`config.mk`:
```
export PLATFORM = asap7
export DESIGN_NAME = dmem_arbiter
export DESIGN_NICKNAME = d
export VERILOG_FILES = /design/src/rtl/dmem_arbiter.sv
export SDC_FILE = /design/constraint.sdc
export NUM_CORES = 1
export LEC_CHECK = 0
export BUFFER_PORTS_ARGS = -buffer_cell BUFx4_ASAP7_75t_R
export CELL_PAD_IN_SITES_DETAIL_PLACEMENT = 1
export CELL_PAD_IN_SITES_GLOBAL_PLACEMENT = 2
export CORE_MARGIN = 3
export CORE_UTILIZATION = 24
export CORNER = BC
export DETAILED_ROUTE_END_ITERATION = 16
export GPL_ROUTABILITY_DRIVEN = 0
export MAX_ROUTING_LAYER = M5
export PLACE_DENSITY = 0.95
export SYNTH_ARGS = -nofsm -noshare
export SYNTH_HDL_FRONTEND = slang
export SYNTH_SLANG_ARGS = --single-unit
```
`constraint.sdc`:
```
# times in ps, capacitances in fF
create_clock -name clk -period 427 [get_ports clk]
set_input_delay 42.7 -clock clk [delete_from_list [all_inputs] [get_ports clk]]
set_output_delay 42.7 -clock clk [all_outputs]
set_load 5 [all_outputs]
```
`src/rtl/dmem_arbiter.sv`:
```
// Shares the single-port data memory between the core datapath (priority) and a host port.
// A bounded wait forces a host slot by stalling the core; hold mode gives the host exclusive access.
module dmem_arbiter #(
  parameter int ADDR_W   = 8,
  parameter int DATA_W   = 32,
  parameter int MAX_WAIT = 4
) (
  input  logic              clk,
  input  logic              reset,
  input  logic              core_read,
  input  logic              core_write,
  input  logic [ADDR_W-1:0] core_addr,
  input  logic [DATA_W-1:0] core_wdata,
  output logic [DATA_W-1:0] core_rdata,
  output logic              core_stall,
  input  logic              host_req,
  input  logic              host_we,
  input  logic [ADDR_W-1:0] host_addr,
  input  logic [DATA_W-1:0] host_wdata,
  input  logic              host_hold,
  output logic              host_gnt,
  output logic [DATA_W-1:0] host_rdata,
  output logic              host_valid,
  output logic [ADDR_W-1:0] mem_addr,
  output logic [DATA_W-1:0] mem_wdata,
  output logic              mem_read,
  output logic              mem_write,
  input  logic [DATA_W-1:0] mem_rdata
);

  // state | meaning
  // IDLE  | no host request pending against a busy core
  // WAIT  | host request pending, core kept ownership, counting
  // FORCE | one-cycle host slot, core stalled and re-executes next cycle
  // HOLD  | host-exclusive mode, core stalled every cycle
  typedef enum logic [1:0] {S_IDLE, S_WAIT, S_FORCE, S_HOLD} state_t;

  localparam logic [3:0] MaxWaitC = 4'(MAX_WAIT);

  state_t            state_q;
  logic [3:0]        wait_cnt_q;
  logic [3:0]        wait_cnt_d;
  logic [DATA_W-1:0] host_rdata_q;
  logic              host_valid_q;
  logic              core_busy;

  assign core_busy  = core_read | core_write;
  assign wait_cnt_d = wait_cnt_q + 4'd1;
  assign core_rdata = mem_rdata;
  assign host_rdata = host_rdata_q;
  assign host_valid = host_valid_q;

  always_comb begin
    host_gnt   = 1'b0;
    core_stall = 1'b0;
    if (!reset) begin
      case (state_q)
        S_IDLE, S_WAIT: host_gnt = host_req & ~core_busy;
        S_FORCE, S_HOLD: begin
          core_stall = 1'b1;
          host_gnt   = host_req;
        end
        default: host_gnt = 1'b0;
      endcase
    end
  end

  // Address/data default to the core fields whenever the host is not the owner.
  always_comb begin
    mem_addr  = core_addr;
    mem_wdata = core_wdata;
    mem_read  = 1'b0;
    mem_write = 1'b0;
    if (host_gnt) begin
      mem_addr  = host_addr;
      mem_wdata = host_wdata;
      mem_read  = ~host_we;
      mem_write = host_we;
    end else if (!reset && !core_stall) begin
      mem_read  = core_read;
      mem_write = core_write;
    end
  end

  always_ff @(posedge clk) begin
    if (reset) begin
      state_q      <= S_IDLE;
      wait_cnt_q   <= 4'd0;
      host_rdata_q <= '0;
      host_valid_q <= 1'b0;
    end else begin
      host_valid_q <= host_gnt & ~host_we;
      if (host_gnt && !host_we) host_rdata_q <= mem_rdata;

      if (host_hold) begin
        state_q    <= S_HOLD;
        wait_cnt_q <= 4'd0;
      end else begin
        case (state_q)
          S_IDLE, S_WAIT: begin
            if (core_busy && host_req) begin
              wait_cnt_q <= wait_cnt_d;
              state_q    <= (wait_cnt_d == MaxWaitC) ? S_FORCE : S_WAIT;
            end else begin
              // granted, nothing pending, or request withdrawn before a grant
              wait_cnt_q <= 4'd0;
              state_q    <= S_IDLE;
            end
          end
          default: begin
            wait_cnt_q <= 4'd0;
            state_q    <= S_IDLE;
          end
        endcase
      end
    end
  end

endmodule

```
* Yosys cells after proc, flatten, opt, wreduce, memory -nomap -nowiden
Cells that the tools add are included.
Word-level totals: register bits after elaboration 39, input bits 119, output and inout port bits 109, word-level logic and storage cells 40
Operators by class: $add $sub $neg 1, equal/unequal tests 4, mux-type cells 14, bitwise gates (word level) 7, reductions and logical operators 10
Operators by type and width (count):
- two-way mux 32 bit | 1
- two-way mux 2 bit | 4
- two-way mux 8 bit | 1
- two-way mux 1 bit | 7
- adder 4 x 1 -> 4 bit, second input constant | 1
- == test 2 bit, second input constant | 2
- == test 4 x 3 -> 1 bit, second input constant | 1
- inverter 1 bit | 4
- OR reduction 2 bit | 2
- OR reduction 4 bit | 1
- logical AND 1 bit | 3
- zero test 1 bit | 3
- AND 1 bit | 2
- == test 2 x 1 -> 1 bit, second input constant | 1
- zero test 2 bit | 1
- case mux 1 bit (2 select lines) | 1
- OR 1 bit | 1

* Depth between registers and ports, before layout
Gate-level depths: netlist of the first run.
word-level depth 8, depth in mapped cells 6, gate-level depth less buffers 4

* Worst setup path after synthesis of the first run
Ideal clock, no wire load.
path kind input to output, start in reset, end out mem_wdata[0], data arrival time 149.7 ps, required time 384.3 ps, setup slack 234.6 ps, stages 6, buffers on the path 3, cell sequence BUFx4f INVx2 BUFx3 BUFx3 AND4x1 AO21x1
On the way: cells in the longest elaborated chain, start to end 2
Ends and longest elaborated chain:
- start: declaration | RTL line 9 | input logic reset,
- two-way mux 1 bit | RTL line 56 | if (!reset) begin
- two-way mux 32 bit | RTL line 74 | if (host_gnt) begin
- end: declaration | RTL line 25 | output logic [DATA_W-1:0] mem_wdata,
No other way between the ends.

* Worst setup path after layout of the first run
start in reset, end out mem_wdata[4]
Same word-level chain as after synthesis.

==> results of run 1 <==
-- flip-flops by register name, indices dropped and copies added (netlist names) --
signal      cells
host_rdata     32
host_valid      1
state_q         1
wait_cnt_q      4
-- Yosys cell counts, drive strengths merged --
| cell type | n |
|---|---|
| AO21 | 72 |
| BUF | 70 |
| AND4 | 41 |
| DFFHQN | 38 |
| INV | 38 |
| NOR2 | 35 |
| AND5 | 33 |
| AND2 | 3 |
| OA21 | 3 |
| OAI21 | 2 |
| OR3 | 2 |
| XOR2 | 2 |
| AND3 | 1 |
| AO32 | 1 |
| AO33 | 1 |
| OR4 | 1 |
-- through the flow --
stage	instance area (sq um)	util [%]	power (uW)
after floorplan	37.95	-	233.9
after global placement	58.44	38.39	306.6
after detailed placement	58.44	38.39	307.9
after CTS	59.21	38.90	389.0
after global routing	59.21	38.90	397.3
final	59.21	38.90	385.3
-- final cells by class --
type,instances,area [sq um]
Inverter,38,1.691
Tap cell,90,2.624
Sequential cell,38,11.08
Fill cell,971,93.01
Multi-Input combinational cell,197,19.61
Timing Repair Buffer,230,23.43
Clock inverter,2,0.1458
Clock buffer,6,0.6269
-- layout by cell type (no fill, tap or decap), types with 2 or more instances in the layout --
master and instances:
INVx3 2, AND5x1 33, BUFx4 232, AO21x2 29, INVx1 36, INVx2 2
OAI21x1 2, BUFx3 3, DFFHQNx1 38, AND2x2 3, AND4x1 40, OA21x2 3
NOR2x1 35, AO21x1 43, XOR2x2 2
-- report_power, final --
| part | leakage, uW | switching, uW | internal, uW | total (uW) |
|---|---|---|---|---|
| combinational | 0.0313 | 79.3 | 81.6 | 161 |
| clock | 0.000565 | 48.0 | 36.2 | 84.1 |
| sequential | 0.00625 | 2.50 | 138 | 140 |
| total | 0.0381 | 130 | 256 | 385 |
-- cell families after synthesis --
kind of cell / Yosys count / synth area share [%]
XOR/XNOR: 2 / 0.8452
flip-flops: 38 / 29.20
AO/OA/AOI/OAI: 79 / 19.82
buffers and inverters: 108 / 19.13
AND/OR/NAND/NOR: 116 / 31.00
-- worst max-delay path: cells and delay by family --
family	cells	cell delay (ps)
AO/OA/AOI/OAI	1	13
buffers and inverters	3	135
AND/OR/NAND/NOR	1	38
-- how the worst max path moves through the flow --
stage,slack [ps],end,startpoint
global route,115,mem_read,reset
floorplan,235,mem_wdata[0],reset
detailed placement,124,mem_read,reset
finish,122,mem_wdata[4],reset
CTS,124,mem_read,reset
global placement,129,mem_read,reset
-- metal layers --
layer / GRT usage, % / share of wire [%] / vias up
M6: - / 0 / 0
M2: 10.49 / 33 / 1897
M5: 2.987 / 8.5 / 0
M1: - / - / 1524
M3: 9.655 / 37 / 329
M7: - / 0 / -
M4: 6.796 / 22 / 101
==> run_results.csv, run 1 <==
group,metric,value,unit
run_status,status,"completed",
setup_path,worstReg2RegEnd,"host_rdata[21]$_SDFFE_PP0P_",
sta,rsz0062_at_grt,"no",
power,vdd_ir_drop_max,1.459,mV
sta,max_freq,3.276,GHz
setup_path,crit_fanout,58,
worst_hold_path,hold_start,"host_hold",
clocking,cts-htree-levels,2,
grt,grt_use_total,7.755,%
floorplanning,initial_core_util,24.93,%
sta,fin_ws,121.7,ps
routing,wl_m2,578,um
setup_path,r2r_slack,238,ps
routing,vias_per_cell,6.408,
routing,wl_per_cell,2.952,um
sta,drv_slew,0,
clocking,root_buffer,"BUFx4",
logic_synthesis,synth-seq-cells,38,
logic_synthesis,seq_area_frac_synth,29.20,%
logic_synthesis,syn-num-nets,462,
setup_path,crit_arrival,263,ps
routing,num_vias,3851,
clocking,cts_setup_buffers,0,
cells_and_area,antenna_cells,0,
floorplanning,dieArea,345.0,sq um
flow_run,maxCapViolCount,0,
clocking,cts.sinks,38,
setup_path,start_kind,"input port",
setup_path,path_class,"in -> out",
place,hpwl,1.500,mm
routing,wl_m4,392,um
clocking,cts_hold_buf,0,
sta,worst_slew_pin_slew,168.3,ps
sta,slew_headroom,47.42,%
logic_synthesis,synth_warnings,1,
clocking,clockBufferDepth,2,
routing,first_iter_violations,92,
setup_path,r2r-start,"state_q[1]$_SDFF_PP0_",
logic_synthesis,netlist_instances,343,
sta,worst_clock_skew,2.123,ps
place,portBuffers,227,
sta,hold_violations,0,
routing,routed_wl,1.774,mm
power,cellLeakagePower,0.03815,uW
power,power_density,6508,mW/mm^2
sta,finalCritPeriodShare,71.49,%
logic_synthesis,synth_largest_area_cell,"DFFHQNx1",
grt,grt_overflow,0,
setup_path,setup.worst_path.end_class,"output port",
cells_and_area,syn_to_final_growth,56.01,%
floorplanning,fp.dieH,18.58,um
clocking,cts.repair.resized,0,
sta,tns,0,ps
routing,m3WireLength,651,um
cells_and_area,instances_no_fill,601,
grt,grt_pass1_wl,2.499,mm
cells_and_area,drive_above_1_share,54.99,%
sta,setup-violations-final,0,
logic_synthesis,yosysTopAreaCellShare,29.20,%
worst_hold_path,min_path_type,"in -> reg",
place,dpl.cell_count,593,
cells_and_area,finish.net_count,629,
setup_path,cp.required,384,ps
floorplanning,io_pins,228,
grt,grt_pass1_vias,3979,
clocking,clk_pin_slew_worst_paths,17,ps
floorplanning,die_width,18.58,um
setup_path,crit_top_cell,"BUFx4",
clocking,clkLatencyLatePin,42,ps
clocking,cts_tree,"built",
clocking,numCtsBuffers,5,
setup_path,critPathMaxStageDelay,74,ps
logic_synthesis,synth.avg_cell_area,0.1106,sq um
routing,antenna_left,0,
sta,finalHoldWorstSlack,20.74,ps
place,post-place-ws,124.1,ps
logic_synthesis,syn_area,37.95,sq um
setup_path,slowest_stage,"INVx2",
logic_synthesis,synthTopCellsByArea,"DFFHQNx1, BUFx2, AND4x1",
routing,drc,0,
routing,dr.pass1.iters,4,
sta,fin_crit,305.3,ps
grt,grt_max_degree,76,
setup_path,path_cells,"BUFx4 -> INVx2 -> AND4x1 -> AO21x1 -> BUFx4",
floorplanning,rows,45,
setup_path,reg2regPathDepth,3,
floorplanning,core,152.2,sq um
worst_hold_path,hold_depth,2,
worst_hold_path,hold-path-endpoint,"state_q[1]$_SDFF_PP0_",
logic_synthesis,synthDistinctLibCells,23,
Note: power is estimated with default switching activity, not from simulation.
==> run 2, diff against run 1 <==
CORE_UTILIZATION = 22   (was 24)
PLACE_DENSITY = 0.89   (was 0.95)
clock period = 305 ps   (was 427 ps; I/O delays follow)
==> run 2 against run 1 <==
Flip-flop and latch count unchanged. Critical endpoint is now mem_wdata[5]. Combinational power up 42%. Largest power group unchanged. Total power up 57%.
==> run_results.csv, run 2 (same netlist as run 1, synthesis figures left out) <==
group,metric,value,unit
floorplanning,io_pins,228,
power,power_density,10010,mW/mm^2
clocking,cts.repair.resized,0,
cells_and_area,finish.net_count,633,
setup_path,r2r-start,"state_q[1]$_SDFF_PP0_",
sta,fin_crit,275.9,ps
cells_and_area,final_cell_mix,"BUFx4, AO21x1, AND4x1, DFFHQNx1, INVx1",
clocking,cts_hold_buf,0,
setup_path,crit_arrival,245,ps
setup_path,path_cells,"OA21x2 -> OR3x2 -> AO21x1 -> BUFx4",
setup_path,start_kind,"flip-flop",
setup_path,worstReg2RegEnd,"host_rdata[3]$_SDFFE_PP0P_",
routing,vias_per_cell,6.401,
sta,tns,0,ps
setup_path,cpLargestDelayFamily,"simple AND/OR/NAND/NOR gates",
setup_path,reg2regPathDepth,3,
routing,first_iter_violations,82,
routing,wl_per_cell,3.069,um
place,hpwl,1.577,mm
grt,grt_max_degree,75,
sta,drv_slew,0,
clocking,cts_tree,"built",
setup_path,r2r_slack,114,ps
routing,num_vias,3898,
grt,grt_pass1_wl,2.649,mm
routing,dr.pass1.iters,4,
power,seq_power_share,32.5,%
routing,drc,0,
sta,slew_headroom,64.23,%
setup_path,cp.required,275,ps
cells_and_area,antenna_cells,0,
setup_path,critPathMaxStageDelay,58,ps
power,vdd_ir_drop_max,2.449,mV
grt,grt_pass1_vias,4010,
routing,antenna_left,0,
power,internal_power,421.1,uW
cells_and_area,fill_cells,1030,
clocking,cts_setup_buffers,0,
sta,hold_violations,0,
cells_and_area,layout_commonest_cell,"BUFx4",
cells_and_area,largest_register_ffs,32,
sta,max_freq,3.625,GHz
clocking,cts.sinks,38,
sta,finalCritPeriodShare,90.44,%
power,p_sw,182.7,uW
floorplanning,die_width,19.13,um
floorplanning,core,165.8,sq um
setup_path,setup.worst_path.end_class,"output port",
cells_and_area,drive_above_1_share,55.34,%
flow_run,maxCapViolCount,0,
power,cellLeakagePower,0.03913,uW
worst_hold_path,hold_depth,2,
routing,routed_wl,1.869,mm
sta,worst_slew_pin_slew,114.5,ps
floorplanning,initial_core_util,22.89,%
run_status,status,"completed",
cells_and_area,syn_to_final_growth,58.93,%
clocking,cts-htree-levels,2,
routing,highest_layer,"M5",
clocking,clockBufferDepth,2,
floorplanning,dieArea,366.1,sq um
clocking,numCtsBuffers,5,
setup_path,crit_buf_inv,1,
place,portBuffers,227,
power,power_switching_share,30.25,%
clocking,root_buffer,"BUFx4",
place,dpl.cell_count,601,
setup_path,slowest_stage,"OR3x2",
grt,grt_overflow,0,
clocking,clk_pin_slew_worst_paths,19,ps
cells_and_area,instances_no_fill,609,
routing,wl_m4,316,um
grt,grt_use_total,7.742,%
routing,wl_m2,583,um
setup_path,path_class,"reg -> out",
floorplanning,rows,47,
sta,setup-violations-final,0,
sta,rsz0062_at_grt,"no",
worst_hold_path,hold_start,"host_hold",
routing,m3WireLength,762,um
setup_path,crit_fanout,41,
worst_hold_path,hold-path-endpoint,"state_q[1]$_SDFF_PP0_",
floorplanning,fp.dieH,19.13,um
power,p_clk_share,29.8,%
power,combinationalPowerShare,37.7,%
sta,worst_clock_skew,2.867,ps
clocking,clkLatencyLatePin,42,ps
worst_hold_path,min_path_type,"in -> reg",
## run 2: worst max path at each step
stage / from / endpoint / slack, ps / cells past startpoint
after floorplan: state_q[1]$_SDFF_PP0_ / mem_addr[0] / 133 / 5
after global placement: state_q[1]$_SDFF_PP0_ / mem_wdata[1] / 85 / 4
after detailed placement: state_q[1]$_SDFF_PP0_ / mem_wdata[5] / 80 / 4
after CTS: state_q[1]$_SDFF_PP0_ / mem_wdata[5] / 32 / 4
after global routing: state_q[1]$_SDFF_PP0_ / mem_wdata[5] / 20 / 4
final: state_q[1]$_SDFF_PP0_ / mem_wdata[5] / 29 / 4
## run 2: power by group through the flow
stage / Sequential (uW) / Combinational [uW] / Clock, uW
detailed placement: 203 / 230 / 0
global placement: 203 / 228 / 0
CTS: 196 / 230 / 183
finish: 196 / 228 / 180
global route: 196 / 236 / 188
floorplan: 203 / 125 / 0
## run 2: cell type report
cell class	instances	area (sq um)	share of cell area (%)
clock buffers	8	1.298	2.151
inverters	38	1.691	2.804
flip-flops and latches	38	11.08	18.37
repair buffers	234	23.90	39.62
multi-input cells	197	19.61	32.51
well taps	94	2.741	4.544
## run 2: layer usage
| metal | track usage (%) | vias to the layer above |
|---|---|---|
| M1 | - | 1532 |
| M2 | 10.09 | 1908 |
| M3 | 10.59 | 329 |
| M4 | 5.278 | 129 |
| M5 | 3.707 | 0 |
| M6 | - | 0 |
| M7 | - | - |
## run 2: metrics by stage
| step | utilization, % | setup slack (ps) | instance area (sq um) | power (uW) | hold WS, ps |
|---|---|---|---|---|---|
| after floorplan | - | 133.2 | 37.95 | 327.4 | 36.08 |
| after global placement | 35.59 | 85.14 | 59.02 | 431.4 | 47.64 |
| after detailed placement | 35.59 | 80.22 | 59.02 | 433.2 | 47.60 |
| after CTS | 36.37 | 31.71 | 60.32 | 609.3 | 6.337 |
| after global routing | 36.37 | 19.76 | 60.32 | 620.4 | 5.492 |
| final | 36.37 | 29.15 | 60.32 | 603.8 | 6.892 |
==> run 3, diff against run 2 <==
clock period = 260 ps   (was 305 ps; I/O delays follow)
==> run 3 against run 2 <==
Non-clock buffer count is 2 higher. Critical path depth is 1 higher. Utilization is 0.21 points higher. Clock power is 18% higher. Total power is 18% higher. Critical endpoint is now mem_wdata[2]. Largest power group unchanged.
==> run_results.csv, run 3 (same netlist as run 1, synthesis figures left out) <==
group,metric,value,unit
floorplanning,fp.dieH,19.13,um
routing,num_vias,3971,
cells_and_area,largest_register_ffs,32,
cells_and_area,layout_commonest_cell,"BUFx4",
sta,max_freq,4.110,GHz
sta,hold_violations,0,
setup_path,crit_start,"state_q[1]$_SDFF_PP0_",
routing,drc,0,
cells_and_area,antenna_cells,0,
sta,tns,0,ps
run_status,status,"completed",
cells_and_area,instances_no_fill,611,
grt,grt_overflow,0,
sta,finalCritPeriodShare,93.59,%
clocking,cts.repair.resized,0,
setup_path,crit_arrival,217,ps
place,post-place-ws,56.91,ps
clocking,cts_hold_buf,0,
floorplanning,dieArea,366.1,sq um
routing,vias_per_cell,6.499,
power,power_density,11740,mW/mm^2
routing,antenna_left,0,
sta,setup-violations-final,0,
clocking,cts-htree-levels,2,
routing,wl_per_cell,3.097,um
clocking,numCtsBuffers,5,
cells_and_area,syn_to_final_growth,59.85,%
grt,grt_max_degree,75,
power,vdd_ir_drop_max,3.925,mV
routing,routed_wl,1.892,mm
sta,rsz0062_at_grt,"no",
floorplanning,initial_core_util,22.89,%
setup_path,cp.required,234,ps
power,total_power,712.0,uW
setup_path,setup.worst_path.end_class,"output port",
clocking,cts_tree,"built",
place,portBuffers,227,
clocking,cts.sinks,38,
sta,drv_slew,0,
cells_and_area,fin_util,36.58,%
place,hpwl,1.580,mm
sta,fin_ws,16.67,ps
setup_path,crit_fanout,29,
cells_and_area,fill_cells,1036,
clocking,root_buffer,"BUFx4",
clocking,clk_pin_slew_worst_paths,18,ps
floorplanning,rows,47,
cells_and_area,finish.net_count,635,
floorplanning,die_width,19.13,um
clocking,clkLatencyLatePin,42,ps
grt,grt_use_total,7.796,%
power,cellLeakagePower,0.03960,uW
sta,worst_slew_pin_slew,114.1,ps
setup_path,start_kind,"flip-flop",
clocking,clockBufferDepth,2,
routing,first_iter_violations,65,
sta,slew_headroom,64.35,%
floorplanning,io_pins,228,
routing,dr.pass1.iters,4,
place,dpl.cell_count,603,
floorplanning,core,165.8,sq um
grt,grt_pass1_vias,4025,
sta,fin_crit,243.3,ps
clocking,cts_setup_buffers,0,
worst_hold_path,min_path_type,"in -> reg",
flow_run,maxCapViolCount,0,
setup_path,r2r-start,"state_q[1]$_SDFF_PP0_",
cells_and_area,drive_above_1_share,55.51,%
worst_hold_path,hold_start,"host_hold",
setup_path,path_class,"reg -> out",
sta,worst_clock_skew,2.103,ps
grt,grt_pass1_wl,2.655,mm
cells_and_area,final_cell_mix,"BUFx4, AO21x1, AND4x1, DFFHQNx1, INVx1",
[run 3: cell types whose count changed in the layout (fill, tap and decap cells not counted), sizes merged]
cell | before | now
BUF | 242 | 244
[run 3: path summary, 6_finish.rpt]
check | endpoint | slack (ps) | cells past startpoint
max | mem_wdata[2] | 17 | 5
min | state_q[1]$_SDFF_PP0_ | 3 | 2
max reg2reg | host_rdata[1]$_SDFFE_PP0P_ | 91 | 3
min reg2reg | wait_cnt_q[2]$_SDFF_PP0_ | 48 | 2
[run 3: per-layer routing]
layer	global-route usage, %	up-vias	wire (um)
M1	-	1536	-
M2	10.60	1985	611
M3	10.67	317	773
M4	4.492	133	285
M5	4.055	0	221
M6	-	0	0
M7	-	-	0
[run 3: where the power goes]
group	switching, uW	leakage [uW]	total [uW]	internal [uW]
Clock	80.6	0.00115	213	132
Sequential	3.49	0.00625	230	226
Combinational	132	0.0322	270	138
[run 3: layout make-up]
cell class                      count  area (sq um)  share of cell area [%]
Sequential cell                    38         11.08                   18.26
Clock buffer                        8         1.298                   2.139
Multi-Input combinational cell    197         19.61                   32.32
Timing Repair Buffer              236         24.25                   39.97
Tap cell                           94         2.741                   4.518
Inverter                           38         1.691                   2.788
[run 3: per-stage QoR]
stage	hold WS [ps]	instance area [sq um]
after global routing	0.5849	60.67
after global placement	47.31	59.37
after CTS	1.729	60.67
after floorplan	31.58	37.95
after detailed placement	48.39	59.37
final	3.322	60.67
[run 3: worst max-delay path: stages, from the launching register on]
cell and delay, ps:
DFFHQNx1 40, OA21x2 17, OR3x2 39, BUFx6f 28, AO21x1 20, BUFx4 22
